==> config.mk <==
export PLATFORM = ihp-sg13g2
export DESIGN_NAME = vga_timing_gen
export DESIGN_NICKNAME = d
export VERILOG_FILES = /design/src/rtl/vga_timing_gen.sv
export SDC_FILE = /design/constraint.sdc
export NUM_CORES = 1
export LEC_CHECK = 0
export BUFFER_PORTS_ARGS = -buffer_cell sg13g2_buf_2
export CORE_ASPECT_RATIO = 1.1
export CORE_MARGIN = 20
export CORE_UTILIZATION = 34
export DETAILED_ROUTE_END_ITERATION = 8
export SKIP_CTS_REPAIR_TIMING = 1
export SLEW_MARGIN = 5
export SYNTH_ARGS = -nofsm -noshare
export SYNTH_HDL_FRONTEND = slang
export SYNTH_SLANG_ARGS = --single-unit
==> constraint.sdc <==
create_clock -name clk -period 2.55 [get_ports clk]
set_clock_uncertainty 0.2 [all_clocks]
set_input_delay 0.255 -clock clk [delete_from_list [all_inputs] [get_ports clk]]
set_output_delay 0.255 -clock clk [all_outputs]
set_load 0.01 [all_outputs]
==> src/rtl/vga_timing_gen.sv <==
// rtl/vga_timing_gen.sv - VGA raster timing generator: pixel/line counters, syncs, strobes, frame count
module vga_timing_gen #(
    parameter int H_ACTIVE = 640,
    parameter int H_FP     = 16,
    parameter int H_SYNC   = 96,
    parameter int H_BP     = 48,
    parameter int V_ACTIVE = 480,
    parameter int V_FP     = 10,
    parameter int V_SYNC   = 2,
    parameter int V_BP     = 33,
    parameter bit H_POL    = 1'b0,
    parameter bit V_POL    = 1'b0,
    parameter int CW       = 12
) (
    input  logic          clk,
    input  logic          rst,
    input  logic          en,
    output logic [CW-1:0] col,
    output logic [CW-1:0] row,
    output logic          in_video,
    output logic          hsync,
    output logic          vsync,
    output logic          sol,
    output logic          sof,
    output logic [15:0]   frame_cnt
);

    localparam int H_TOTAL = H_ACTIVE + H_FP + H_SYNC + H_BP;
    localparam int V_TOTAL = V_ACTIVE + V_FP + V_SYNC + V_BP;
    localparam longint CNT_MAX = (longint'(1) << CW) - 1;

    if ((longint'(H_TOTAL - 1) > CNT_MAX) || (longint'(V_TOTAL - 1) > CNT_MAX) ||
        (H_ACTIVE == 0) || (H_FP == 0) || (H_SYNC == 0) || (H_BP == 0) ||
        (V_ACTIVE == 0) || (V_FP == 0) || (V_SYNC == 0) || (V_BP == 0)) begin : g_bad_params
        $error("vga_timing_gen: zero timing parameter or totals exceed CW");
    end

    localparam logic [CW-1:0] H_LAST   = CW'(H_TOTAL - 1);
    localparam logic [CW-1:0] V_LAST   = CW'(V_TOTAL - 1);
    localparam logic [CW-1:0] H_ACT    = CW'(H_ACTIVE);
    localparam logic [CW-1:0] V_ACT    = CW'(V_ACTIVE);
    localparam logic [CW-1:0] HS_FIRST = CW'(H_ACTIVE + H_FP);
    localparam logic [CW-1:0] HS_LAST  = CW'(H_ACTIVE + H_FP + H_SYNC - 1);
    localparam logic [CW-1:0] VS_FIRST = CW'(V_ACTIVE + V_FP);
    localparam logic [CW-1:0] VS_LAST  = CW'(V_ACTIVE + V_FP + V_SYNC - 1);

    logic [CW-1:0] col_q, col_d;
    logic [CW-1:0] row_q, row_d;
    logic [15:0]   frame_q, frame_d;
    logic          in_video_q, in_video_d;
    logic          hsync_q, hsync_d;
    logic          vsync_q, vsync_d;

    // Sync/video flags are decoded from the next-state counters so they land
    // in the same register stage as col/row.
    always_comb begin
        col_d   = col_q;
        row_d   = row_q;
        frame_d = frame_q;
        if (en) begin
            if (col_q == H_LAST) begin
                col_d = '0;
                if (row_q == V_LAST) begin
                    row_d   = '0;
                    frame_d = frame_q + 16'd1;
                end else begin
                    row_d = row_q + CW'(1);
                end
            end else begin
                col_d = col_q + CW'(1);
            end
        end
        in_video_d = (col_d < H_ACT) && (row_d < V_ACT);
        hsync_d    = ((col_d >= HS_FIRST) && (col_d <= HS_LAST)) ? H_POL : ~H_POL;
        vsync_d    = ((row_d >= VS_FIRST) && (row_d <= VS_LAST)) ? V_POL : ~V_POL;
    end

    always_ff @(posedge clk or posedge rst) begin
        if (rst) begin
            col_q      <= '0;
            row_q      <= '0;
            frame_q    <= '0;
            in_video_q <= 1'b1;
            hsync_q    <= ~H_POL;
            vsync_q    <= ~V_POL;
        end else begin
            col_q      <= col_d;
            row_q      <= row_d;
            frame_q    <= frame_d;
            in_video_q <= in_video_d;
            hsync_q    <= hsync_d;
            vsync_q    <= vsync_d;
        end
    end

    assign col       = col_q;
    assign row       = row_q;
    assign frame_cnt = frame_q;
    assign in_video  = in_video_q;
    assign hsync     = hsync_q;
    assign vsync     = vsync_q;
    assign sol       = en && (col_q == '0);
    assign sof       = sol && (row_q == '0);

endmodule

# == Word-level counts from Yosys, hierarchy flattened ==
# Cells that the tools add are included.
# classes
n_addsub,3
multipliers,0
n_div,0
order_cmp,6
n_eq_ne,2
n_shift,0
muxes,7
n_bitwise,0
n_reduce_logical,8
# ops
op,n
2-to-1 mux 12 bit,5
"adder 12 x 1 -> 12 bit, second input constant",2
"== test 12 x 10 -> 1 bit, second input constant",2
logical NOT 12 bit,2
"adder 16 x 1 -> 16 bit, second input constant",1
"greater-or-equal comparator 12 x 10 -> 1 bit, second input constant",1
"greater-or-equal comparator 12 x 9 -> 1 bit, second input constant",1
"<= comparator 12 x 10 -> 1 bit, second input constant",1
"<= comparator 12 x 9 -> 1 bit, second input constant",1
"less-than comparator 12 x 10 -> 1 bit, second input constant",1
"less-than comparator 12 x 9 -> 1 bit, second input constant",1
logical AND 1 bit,5
AND reduction 3 bit,1
2-to-1 mux 1 bit,2
# totals
reg_bits,43
latchBits,0
ram_bits,0
mem_bits_ro,0
input_bits,3
output_inout_bits,45
word_cells,32
mem_count,0

# == Logic depth before layout (Yosys ltp) ==
# Gate-level depths: netlist of the first run.
# depth
ltp_word,7
depth_mapped,8
ltp_nobuf,6

# == Worst setup path after synthesis of the first run ==
# Ideal clock, no wire load.
# synth_timing
path_kind,input-to-reg
from,input port en
to,register frame_q[6] (netlist: frame_cnt[6])
setup_ps,123
t_arrival_ps,1355
required_ps,2227
path_slack_ps,871
cell_stages,8
n_path_buf,2
path_cell_list,and4_1 buf_4 and3_1 buf_4 nand4_1 nor2_1 nand3_1 xnor2_1
# synth_between
elab_chain_cells,1
# synth_rtl
element,line_no,rtl
from (decl),17,"input logic en,"
AND reduction 3 bit (no source line),n/a,
to (signal assigned),89,frame_q <= frame_d;
to (decl),49,"logic [15:0] frame_q, frame_d;"
# No other way between the ends.
# A chain may end at the register's enable or synchronous reset.

# == Worst setup path in the final report of the first run ==
# layout_timing
from,input port en
to,register frame_q[10] (netlist: frame_cnt[10])
# Same word-level chain as after synthesis.

==> flow_results.org, run 1 <==
** Outcome
- The run finished with clean final reports.

** Timing
- The count of final max-slew check failures was 0.
- The final-report hold violation count was 0.
- Across all setup checks in the final design, the least slack found is 473 ps.
- Max Fclk :: 0.482 GHz
- Adding up every negative setup slack in the final design gives 0 ps.
- Measured against its own limit, the worst slew margin works out to 0.844.
- Subtracting the final worst setup slack from the clock period gives 2080 ps.
- Hold is met by 72.2 ps.
- Fin crit share :: 0.814
- Final number of setup-violating endpoints :: 0
- RSZ-0062 raised after global routing :: false
- Worst-margin pin slew :: 392 ps
- The max-fanout violation count is 0.

** Clock tree
- CTS tree :: done
- Maximum buffer depth of the clock tree :: 2
- Clock-pin slew was measured on the worst setup and hold paths at 40 ps.
- Clock tree synthesis selected as its root buffer the cell sg13g2_buf_4.
- Sinks on Clock Net :: 43
- The later pin in the worst-skew pair is clocked with a latency of 230 ps.
- Num CTS Buffers :: 9
- Depth of the CTS H-tree :: 3

** Placed design
- Summed over all nets, the half-perimeter wirelength after detailed placement is 5.27 mm.
- Setup slack after placement :: 595 ps
- Total of buffers placed on input and output ports :: 47
- Routability-driven placement finished with a final weighted congestion of 0.504.

** Critical path
- Worst R2R Path Depth :: 6
- Worst path required time :: 2460 ps
- The setup check on the worst reg-to-reg path leaves a slack of 700 ps.
- End of the worst register-to-register path :: frame_cnt[10]
- Start-to-end type of the worst setup path :: in -> reg
- Data arrives at the worst endpoint at 1990 ps.
- Setup crit start :: en
- STA classifies the critical path endpoint as a register.
- Along the worst path, the maximum fanout reaches 6.
- The worst register-to-register path begins at col[0].
- The worst setup path is launched from a primary input.
- Following the worst setup path forward leads to its endpoint at frame_cnt[10].

** Synth
- A synthesized cell averages 19.3 sq um.
- Top area cells in the synthesized netlist :: sg13g2_dfrbpq_1 (56%), sg13g2_xnor2_1 (10%), sg13g2_xor2_1 (4.3%), sg13g2_nand2_1 (3.7%), sg13g2_nand3_1 (3.2%)
- After synthesis, the netlist uses 28 different library cells.
- Leading cell type by number of instances after synthesis :: sg13g2_dfrbpq_1
- By count the netlist is led by sg13g2_dfrbpq_1 (43), sg13g2_xnor2_1 (27), sg13g2_nand2_1 (19), sg13g2_nor2_1 (16), sg13g2_nand3_1 (13).
- Syn Nets :: 197
- The synthesized netlist occupies a cell area of 3740 sq um.
- Sequential area share after synthesis :: 0.563
- Cells after Synth :: 194
- Number of warning messages in the yosys log :: 1
- After synthesis the netlist holds a flip-flop and latch count of 43.
- For this run, the leading register cell type out of synthesis is sg13g2_dfrbpq_1.
- sg13g2_dfrbpq_1 takes more of the synthesized area than any other cell.
- The share of synthesized area in the top cell type comes to 0.563.

** Global route
- The number of global-route vias before repair is 1569.
- Wire length of the first global-routing pass :: 10.4 mm
- Grt ovf :: 0
- For this run, the total global-route usage over all layers was measured as 0.0462.
- Initial antenna violation count :: 0
- Pin count of the biggest net entering global routing :: 9

** Floorplan
- Measured along the y axis, the die boundary spans 150 um.
- The total area inside the core boundary comes to 10600 sq um.
- In this run the horizontal extent of the chip is 140 um.
- Count of pins on the block boundary :: 48
- The floorplan has 28 rows.
- Tapcells :: 0
- Die area :: 21000 sq um
- The initial utilization of the core area, before any placement, comes to 0.354.

** Power and ir drop
- Power density normalized to cell area :: 332 nW/um^2
- VDD IR max :: 2.31 mV
- In this run the static leakage power is 403 nW.

** Flow run
- Max-capacitance violation count :: 0

** Drt
- Average vias per placed instance :: 5.76
- Number of vias in the routed layout :: 1503
- The routed design has 6.75 mm of wire.
- After the first detailed-routing iteration, the DRC count stood at 80.
- Number of optimization iterations in the first detailed-route pass :: 4
- In the routed design, unresolved DRC markers number 0.
- Average wire per standard cell :: 25.9 um
- The count of nets left with antenna violations once routing finished came out at 0.

** Cells and area
- Of the cells placed in the final design, the portion with a size suffix greater than 1 is 0.230.
- For this run, the post-layout net count is 261.
- The repair_antennas step left the layout with diodes totalling 0.
- Layout-stage area growth over the synthesis result :: 16.6%

** Worst hold path
- Worst Hold Class :: in -> async
==> report_power, final <==
group	internal, mW	switching, mW	total (mW)
registers	0.977	0.0542	1.03
clock network	0.135	0.152	0.288
logic	0.0651	0.0642	0.129
==> layout make-up <==
type / count / area [sq um]
Timing Repair Buffer: 55 / 494
Fill cell: 671 / 6200
Multi-Input combinational cell: 140 / 1560
Clock buffer: 9 / 131
Inverter: 9 / 49.0
Sequential cell: 43 / 2110
Clock inverter: 5 / 27.2
==> cells by family (layout without fill, tap and decap cells) <==
kind of cell	count (synthesis)	count (layout)	synth area share
AOI/OAI and AO/OA	9	9	0.0286
DFF	43	43	0.563
xor gates and xnor gates	38	38	0.147
buffers and inverters	11	78	0.0208
and+or+nand+nor	92	92	0.236
muxes	1	1	0.00485
==> cell usage in the layout (no fill, tap or decap), drive strengths merged, types with 5 or more instances in the layout <==
cell type | synthesis | layout
dfrbpq | 43 | 43
nand4 | 7 | 7
xor2 | 11 | 11
and2 | 6 | 6
xnor2 | 27 | 27
nand2 | 19 | 19
inv | 9 | 14
buf | 2 | 63
nor3 | 5 | 5
nor2 | 16 | 16
nor4 | 6 | 6
nand3 | 13 | 13
and4 | 5 | 5
==> worst min-delay path by stage <==
stage,endpoint,from
after global routing,vsync,rst
after detailed placement,frame_cnt[15],frame_cnt[15]
after floorplan,frame_cnt[15],frame_cnt[15]
final,vsync,rst
after global placement,frame_cnt[15],frame_cnt[15]
after CTS,col[0],en
==> critical path: stages <==
cell and delay, ps:
sg13g2_dlygate4sd3_1 350, sg13g2_buf_2 100, sg13g2_and4_1 250, sg13g2_and3_1 220, sg13g2_nand4_1 370, sg13g2_nor2b_1 220
sg13g2_nand2_1 110, sg13g2_xnor2_1 110
==> routing by layer <==
metal / wire [um] / share of wire / GRT usage / vias to the layer above
Metal1: - / - / - / 837
Metal5: 0 / 0 / 0 / -
Metal4: 5 / 0.00074 / 0 / 0
Metal3: 2920 / 0.43 / 0.0693 / 4
Metal2: 3820 / 0.57 / 0.123 / 662
==> metrics by stage <==
stage | area, sq um | power, mW | cells | utilization
5_1_grt | 4370 | 1.50 | 261 | 0.413
6_report | 4370 | 1.45 | 261 | 0.413
2_1_floorplan | 3740 | 1.11 | 194 | -
3_5_place_dp | 4190 | 1.17 | 246 | 0.397
4_1_cts | 4350 | 1.46 | 260 | 0.412
3_3_place_gp | 4190 | 1.17 | 246 | 0.397
==> sequential cells by signal, summed over array words and instances, names as in the netlist <==
signal and flops:
vsync 1, hsync 1, col 12, row 12, frame_cnt 16, in_video 1
(Power assumes the default switching activity.)
==> run 2, diff against run 1 <==
ABC_AREA = 1   (was not set)
clock period = 1.8 ns   (was 2.55 ns; I/O delays follow)
==> flow_results.org, run 2 <==
** Placed design
- Global placer's final weighted congestion :: 0.505
- Setup slack after placement :: 48.6 ps
- Half-perimeter wire length after detailed placement :: 5.42 mm
- Once placement completed, the tool counted placed cells totaling 302.
- Port buffering added 47 buffers.

** Synth
- Post-synthesis compound-gate area fraction :: 0.0234
- Number of warning messages in the yosys log :: 1
- Synthesis-stage register bit count :: 43
- Post-synthesis mux area share :: 0.00478
- Of the synthesized area, sequential elements account for 0.555.
- Number of unique standard cell types used by synthesis :: 20
- Avg Cell Area, Syn :: 16.2 sq um
- In this run the cell area of the synthesized design comes to 3800 sq um.
- Top area cells in the synthesized netlist :: sg13g2_dfrbpq_1 (55%), sg13g2_xnor2_1 (8.4%), sg13g2_inv_1 (6.0%), sg13g2_nand2_1 (5.5%), sg13g2_nor2_1 (4.8%)
- In the synthesized netlist the dominant register cell turns out to be sg13g2_dfrbpq_1.
- By count the netlist is led by sg13g2_dfrbpq_1 (43), sg13g2_inv_1 (42), sg13g2_nand2_1 (29), sg13g2_nor2_1 (25), sg13g2_xnor2_1 (22).
- The number of nets handed over by synthesis was 237.
- By instance count, the leading cell after synthesis is sg13g2_dfrbpq_1.
- Largest family of logic cells by synthesized area :: simple AND/OR/NAND/NOR gates
- Post-synthesis share of cell area spent on and, or, nand and nor gates :: 0.257
- sg13g2_dfrbpq_1 takes more of the synthesized area than any other cell.
- Of the post-synthesis cell area, the dominant cell type holds 0.555.
- Parity-gate share of the synthesized area counting xor and xnor cells :: 0.0994
- Cells after Synth :: 234

** Floorplan
- Core Region :: 10600 sq um
- The die covers 21200 sq um.
- Row generation in the floorplan step produced 28 rows.
- Tapcells :: 0
- During I/O placement, the number of pins put on the boundary was 48.
- In this run the vertical extent of the chip is 151 um.
- Die width :: 141 um
- For this configuration, the core starts out at a cell density of 0.357.

** Global route
- The initial antenna violation count was 0.
- Wire length of the first global-routing pass :: 10.7 mm
- Entering global routing, the biggest net connects 9 pins.
- Overall routing resource usage :: 0.0466
- Grt ovf :: 0
- The number of global-route vias before repair came to 1746.

** Cells and area
- From synthesis to final layout, the design area changed by 21.9%.
- Final nets :: 323
- The library cell used most frequently in the layout, excluding fill and tap cells, is sg13g2_buf_2.
- Most used cells in the layout excluding fill and tap cells :: sg13g2_buf_2 (51), sg13g2_inv_1 (47), sg13g2_dfrbpq_1 (41), sg13g2_nand2_1 (29), sg13g2_nor2_1 (25)
- Of the cells placed in the final design, the portion with a size suffix greater than 1 is 0.235.
- Filler Cell Count :: 667
- The count of cells in the finished layout, fillers not included, comes to 323.
- The number of antenna diodes in the final layout is 0.
- Number of flip-flops in the largest register :: 16

** Critical path
- The critical path is of the reg -> out type.
- Worst path required time :: 1420 ps
- Critical path fanouts, max :: 3
- The worst setup path is launched from a register.
- Critical path data arrival time :: 1300 ps
- The worst setup path is captured at an output pin.

** Drt
- Number of DRC markers in iteration 0 :: 73
- The routed design uses 2.97 mm of Metal3 wire.
- Across all layers, the routed design uses 1691 vias.
- Average vias per placed instance :: 5.24
- Post-detailed-route count of antenna-violating nets :: 0
- Number of optimization iterations in the first detailed-route pass :: 4
- After detailed routing, the average wire length per cell comes to 21.4 um.
- Remaining routing DRC violations :: 0
- Detailed-routed wire length on Metal4 :: 82 um
- After detailed routing, the wire length on Metal2 is 3.85 mm.
- Detailed Route WL :: 6.90 mm

** Clock tree
- Clock tree synthesis inserted a total of 9 buffers.
- Maximum buffer depth of the clock tree :: 2
- Clock Root Buffer :: sg13g2_buf_4
- For the worst-skew pair, the clock arrives at the later sink with an insertion delay of 220 ps.
- Clock-pin slew of the registers on the worst-case setup and hold paths :: 50 ps
- CTS tree :: done
- Counting every sink on the clock net gives 43.
- Depth of the CTS H-tree :: 3

** Timing
- Fin crit share :: 0.934
- Period minus WS final :: 1680 ps
- Final number of setup-violating endpoints :: 0
- Relative slew slack :: 0.901
- Count of final hold-check violations :: 0
- Max-slew violations :: 0
- At the pin with the least slew margin, the transition time is 248 ps.
- RSZ-0062 raised after global routing :: true
- Final setup TNS :: 0 ps
- The tightest hold path in the finished design has a slack of 36.5 ps.
- Timing would allow up to 0.595 GHz.
- Minimum setup slack in the final design :: 119 ps
- Number of max-fanout violations in the final report :: 0

** Power and ir drop
- For this design the static power due to leakage is 393 nW.
- The completed layout was analyzed and its total power is 2.34 mW.
- Power density normalized to cell area :: 506 nW/um^2
- The worst-case IR drop observed on VDD is 3.68 mV.

** Worst hold path
- Worst Hold Class :: in -> reg

** Flow run
- Max-capacitance violation count :: 0

** Outcome
- Run status :: complete, no violations
==> run 2: cell count changes in the layout (fill, tap and decap cells not counted), sizes merged, moves of 5 or more <==
cell   previous run  this run
nor2b             2         9
buf              63        82
and2              6         0
inv              14        47
nor2             16        31
nor3              5        11
xor2             11         4
nand2            19        34
xnor2            27        22
and4              5         0
==> run 2: cell type report <==
type | instances | area (sq um) | share of cell area
inverter | 42 | 229 | 0.0494
multi-input combinational | 149 | 1470 | 0.317
clock inverter | 5 | 27.2 | 0.00588
timing repair buffer | 75 | 662 | 0.143
clock buffer | 9 | 131 | 0.0282
sequential | 43 | 2110 | 0.456
==> run 2: per-stage QoR <==
stage | instance area (sq um) | utilization
global placement | 4390 | 0.413
floorplan | 3800 | -
CTS | 4550 | 0.428
detailed placement | 4390 | 0.413
global route | 4630 | 0.436
finish | 4630 | 0.436
==> run 2: critical path, cell delays in order (launching register included) <==
cell             delay, ps
sg13g2_dfrbpq_1        180
sg13g2_nor2_1           70
sg13g2_nand3_1         190
sg13g2_buf_1           120
sg13g2_nor4_1          230
sg13g2_nor2b_1         180
sg13g2_buf_2           110
==> run 2: logic make-up (layout without fill, tap and decap cells) <==
logic type,Yosys count,after routing
flops,43,43
compound gates,9,9
mux,1,1
buf+inv,42,131
xor+xnor,26,26
simple gates,113,113
==> run 2: layer usage <==
metal	vias up	track usage	share of wire
Metal5	-	0	0
Metal1	942	-	-
Metal4	0	0	0.012
Metal3	20	0.0709	0.43
Metal2	729	0.123	0.56
==> run 2: final timing paths <==
check	from	to	slack [ps]	cells past startpoint
hold / removal	en	col[3]	40	5
min in group asynchronous	rst	frame_cnt[7]	120	2
setup / recovery	col[5]	sof	120	6
setup reg to reg	col[0]	hsync	120	11
hold reg to reg	frame_cnt[15]	frame_cnt[15]	80	1
max in group asynchronous	rst	col[6]	920	4
==> run 2: power breakdown <==
| group | switching (mW) | internal (mW) |
|---|---|---|
| clock | 0.210 | 0.192 |
| combinational | 0.245 | 0.190 |
| sequential | 0.0740 | 1.43 |
==> run 3, diff against run 2 <==
RECOVER_POWER = 100   (was not set)
==> flow_results.org, run 3 (same netlist as run 2, synthesis figures left out) <==
** Power and ir drop
- The share of total power dissipated in combinational logic is 0.178.
- Net switching power :: 0.524 mW
- The share of total power dissipated in sequential elements is 0.648.
- The worst-case IR drop observed on VDD is 3.67 mV.
- Of the total power, the share spent switching nets is 0.226.
- The share of total power dissipated in the clock network is 0.174.
- Internal power :: 1.79 mW
- Static Leak :: 393 nW
- Overall power consumption after layout is estimated at 2.32 mW.
- Power density normalized to cell area :: 510 nW/um^2

** Critical path
- Delay contributed by the slowest stage of the critical path :: 210 ps
- Start-to-end type of the worst setup path :: reg -> reg
- The worst setup path is captured at a register.
- Critical path launch point type :: register
- Of all nets on the critical path, the largest fanout is 4.
- Number of buffer and inverter instances along the worst setup path :: 0
- Instance count on the critical path :: 11
- Counting stages on the worst path, the most repeated cell is sg13g2_nor2_2.
- The slowest stage of the critical path is the sg13g2_dfrbpq_2 cell.
- Worst path required time :: 1690 ps
- Critical path data arrival time :: 1560 ps
- Worst R2R Path Depth :: 11
- Traced cell by cell, the critical path runs through nand2_2 -> nor2_2 -> nand2_2 -> nor2_2 -> nand3_1 -> nor2_2 -> nand3_1 -> nor2_2 -> xnor2_1 -> nand2_2 -> nor3_1.
- Cell class contributing the biggest share of worst-path delay :: simple AND/OR/NAND/NOR gates

** Global route
- After global routing the overflow that remains totals 0.
- Overall routing resource usage :: 0.0466
- The first global-routing pass estimated 10.7 mm of wire.
- Entering global routing, the biggest net connects 9 pins.
- The number of global-route vias before repair is 1746.
- Initial antenna violation count :: 0

** Cells and area
- In the layout the commonest cells are sg13g2_buf_1 (66), sg13g2_inv_1 (47), sg13g2_dfrbpq_1 (41), sg13g2_nand2_1 (29), sg13g2_nor2_1 (25).
- Most frequent standard cell in the layout excluding fill and tap cells :: sg13g2_buf_1
- The number of antenna diodes in the final layout is 0.
- In the final layout, the share of cells above drive strength 1 is 0.0960.
- The register with the most flip-flops in the layout has 16 of them.
- The final layout contains 323 nets.
- Layout-stage area growth over the synthesis result :: 19.6%
- The finished cells cover 4540 sq um.
- The finished layout holds 323 standard cells, fillers aside.

** Timing
- The max-fanout violation count is 0.
- The count of final max-slew check failures is 0.
- Setup repair after global routing could not meet its margin everywhere.
- Worst-margin pin slew :: 243 ps
- For this run, the top clock speed supported by timing is 0.598 GHz.
- Final setup TNS :: 0 ps
- Final number of setup-violating endpoints :: 0
- In the finished design, the share of the clock period the worst path needs comes to 0.929.
- On the final layout, the worst hold slack is 54.6 ps.
- Period minus WS final :: 1670 ps
- Relative slew slack :: 0.903
- The final-report hold violation count came to 0.

** Placed design
- Summed over all nets, the half-perimeter wirelength after detailed placement is 5.42 mm.
- Including well taps, the total number of placed cells is 302.
- Once placement finished, the instance area stood at 4390 sq um.
- In this run the tool buffered the top-level ports with 47 buffer cells.
- At the end of routability-driven placement, the weighted congestion stood at 0.505.

** Clock tree
- The later pin in the worst-skew pair is clocked with a latency of 220 ps.
- In this run the clock root is driven by a sg13g2_buf_4.
- Depth of the CTS H-tree :: 3
- Num CTS Buffers :: 9
- The tree built by TritonCTS fans out to 43 sinks.
- Clock-pin slew was measured on the worst setup and hold paths at 50 ps.
- Maximum buffer depth of the clock tree :: 2
- CTS tree :: done

** Drt
- Post-detailed-route count of antenna-violating nets :: 0
- The routed design has 6.89 mm of wire.
- Number of vias in the routed layout :: 1672
- Average wire per standard cell :: 21.3 um
- The first detailed-routing pass ran for 4 iterations.
- Average vias per placed instance :: 5.18
- Remaining routing DRC violations :: 0
- In this run, the number of DRC markers left after iteration 0 of detailed routing was 73.

** Floorplan
- The floorplan step set the die height to 151 um.
- Core Region :: 10600 sq um
- The die covers 21200 sq um.
- Across the placement rows, the number of tap cells is 0.
- Row Count :: 28
- For this design the top-level I/O count stands at 48.
- The initial utilization of the core area, before any placement, comes to 0.357.
- From left edge to right edge, the die measures 141 um.

** Worst hold path
- The tightest min-delay check is of the in -> reg type.
- Counting instances, the worst hold path has a depth of 5.

** Flow run
- Across the run, the number of max-cap violations was 0.

** Outcome
- Run status :: complete, no violations
## run 3: final timing paths
path	slack [ps]	startpoint	to
worst max-delay path	130	col[0]	hsync
worst min-delay path	50	en	col[3]
worst max register to register	130	col[0]	hsync
worst min register to register	80	frame_cnt[15]	frame_cnt[15]
max in group asynchronous	750	rst	col[6]
min in group asynchronous	110	rst	frame_cnt[7]
## run 3: power by group through the flow
stage	logic (mW)	registers, mW	clock network, mW
finish	0.412	1.50	0.403
global placement	0.426	1.51	0
global route	0.477	1.51	0.459
floorplan	0.220	1.54	0
CTS	0.427	1.50	0.422
detailed placement	0.425	1.52	0
## run 3: cell type report
cell class                      instances  area [sq um]
Fill cell                             680          6080
Clock inverter                          5          27.2
Sequential cell                        43          2110
Clock buffer                            9           131
Multi-Input combinational cell        149          1470
Inverter                               42           229
Timing Repair Buffer                   75           575
## run 3: tightest hold or removal path: stages
cell and delay (ps):
sg13g2_buf_1 80, sg13g2_inv_1 50, sg13g2_nor2_2 40, sg13g2_nand2_2 40
sg13g2_xnor2_1 50
## run 3: stage by stage
stage / setup WS, ps / utilization
finish: 128 / 0.428
global route: -10.8 / 0.428
CTS: 41.1 / 0.428
detailed placement: 48.6 / 0.413
global placement: 112 / 0.413
floorplan: 209 / -
## run 3: metal layers
layer	vias up	track usage	wire length, um
Metal3	16	0.0709	2970
Metal2	714	0.123	3850
Metal1	942	-	-
Metal5	-	0	0
Metal4	0	0	66
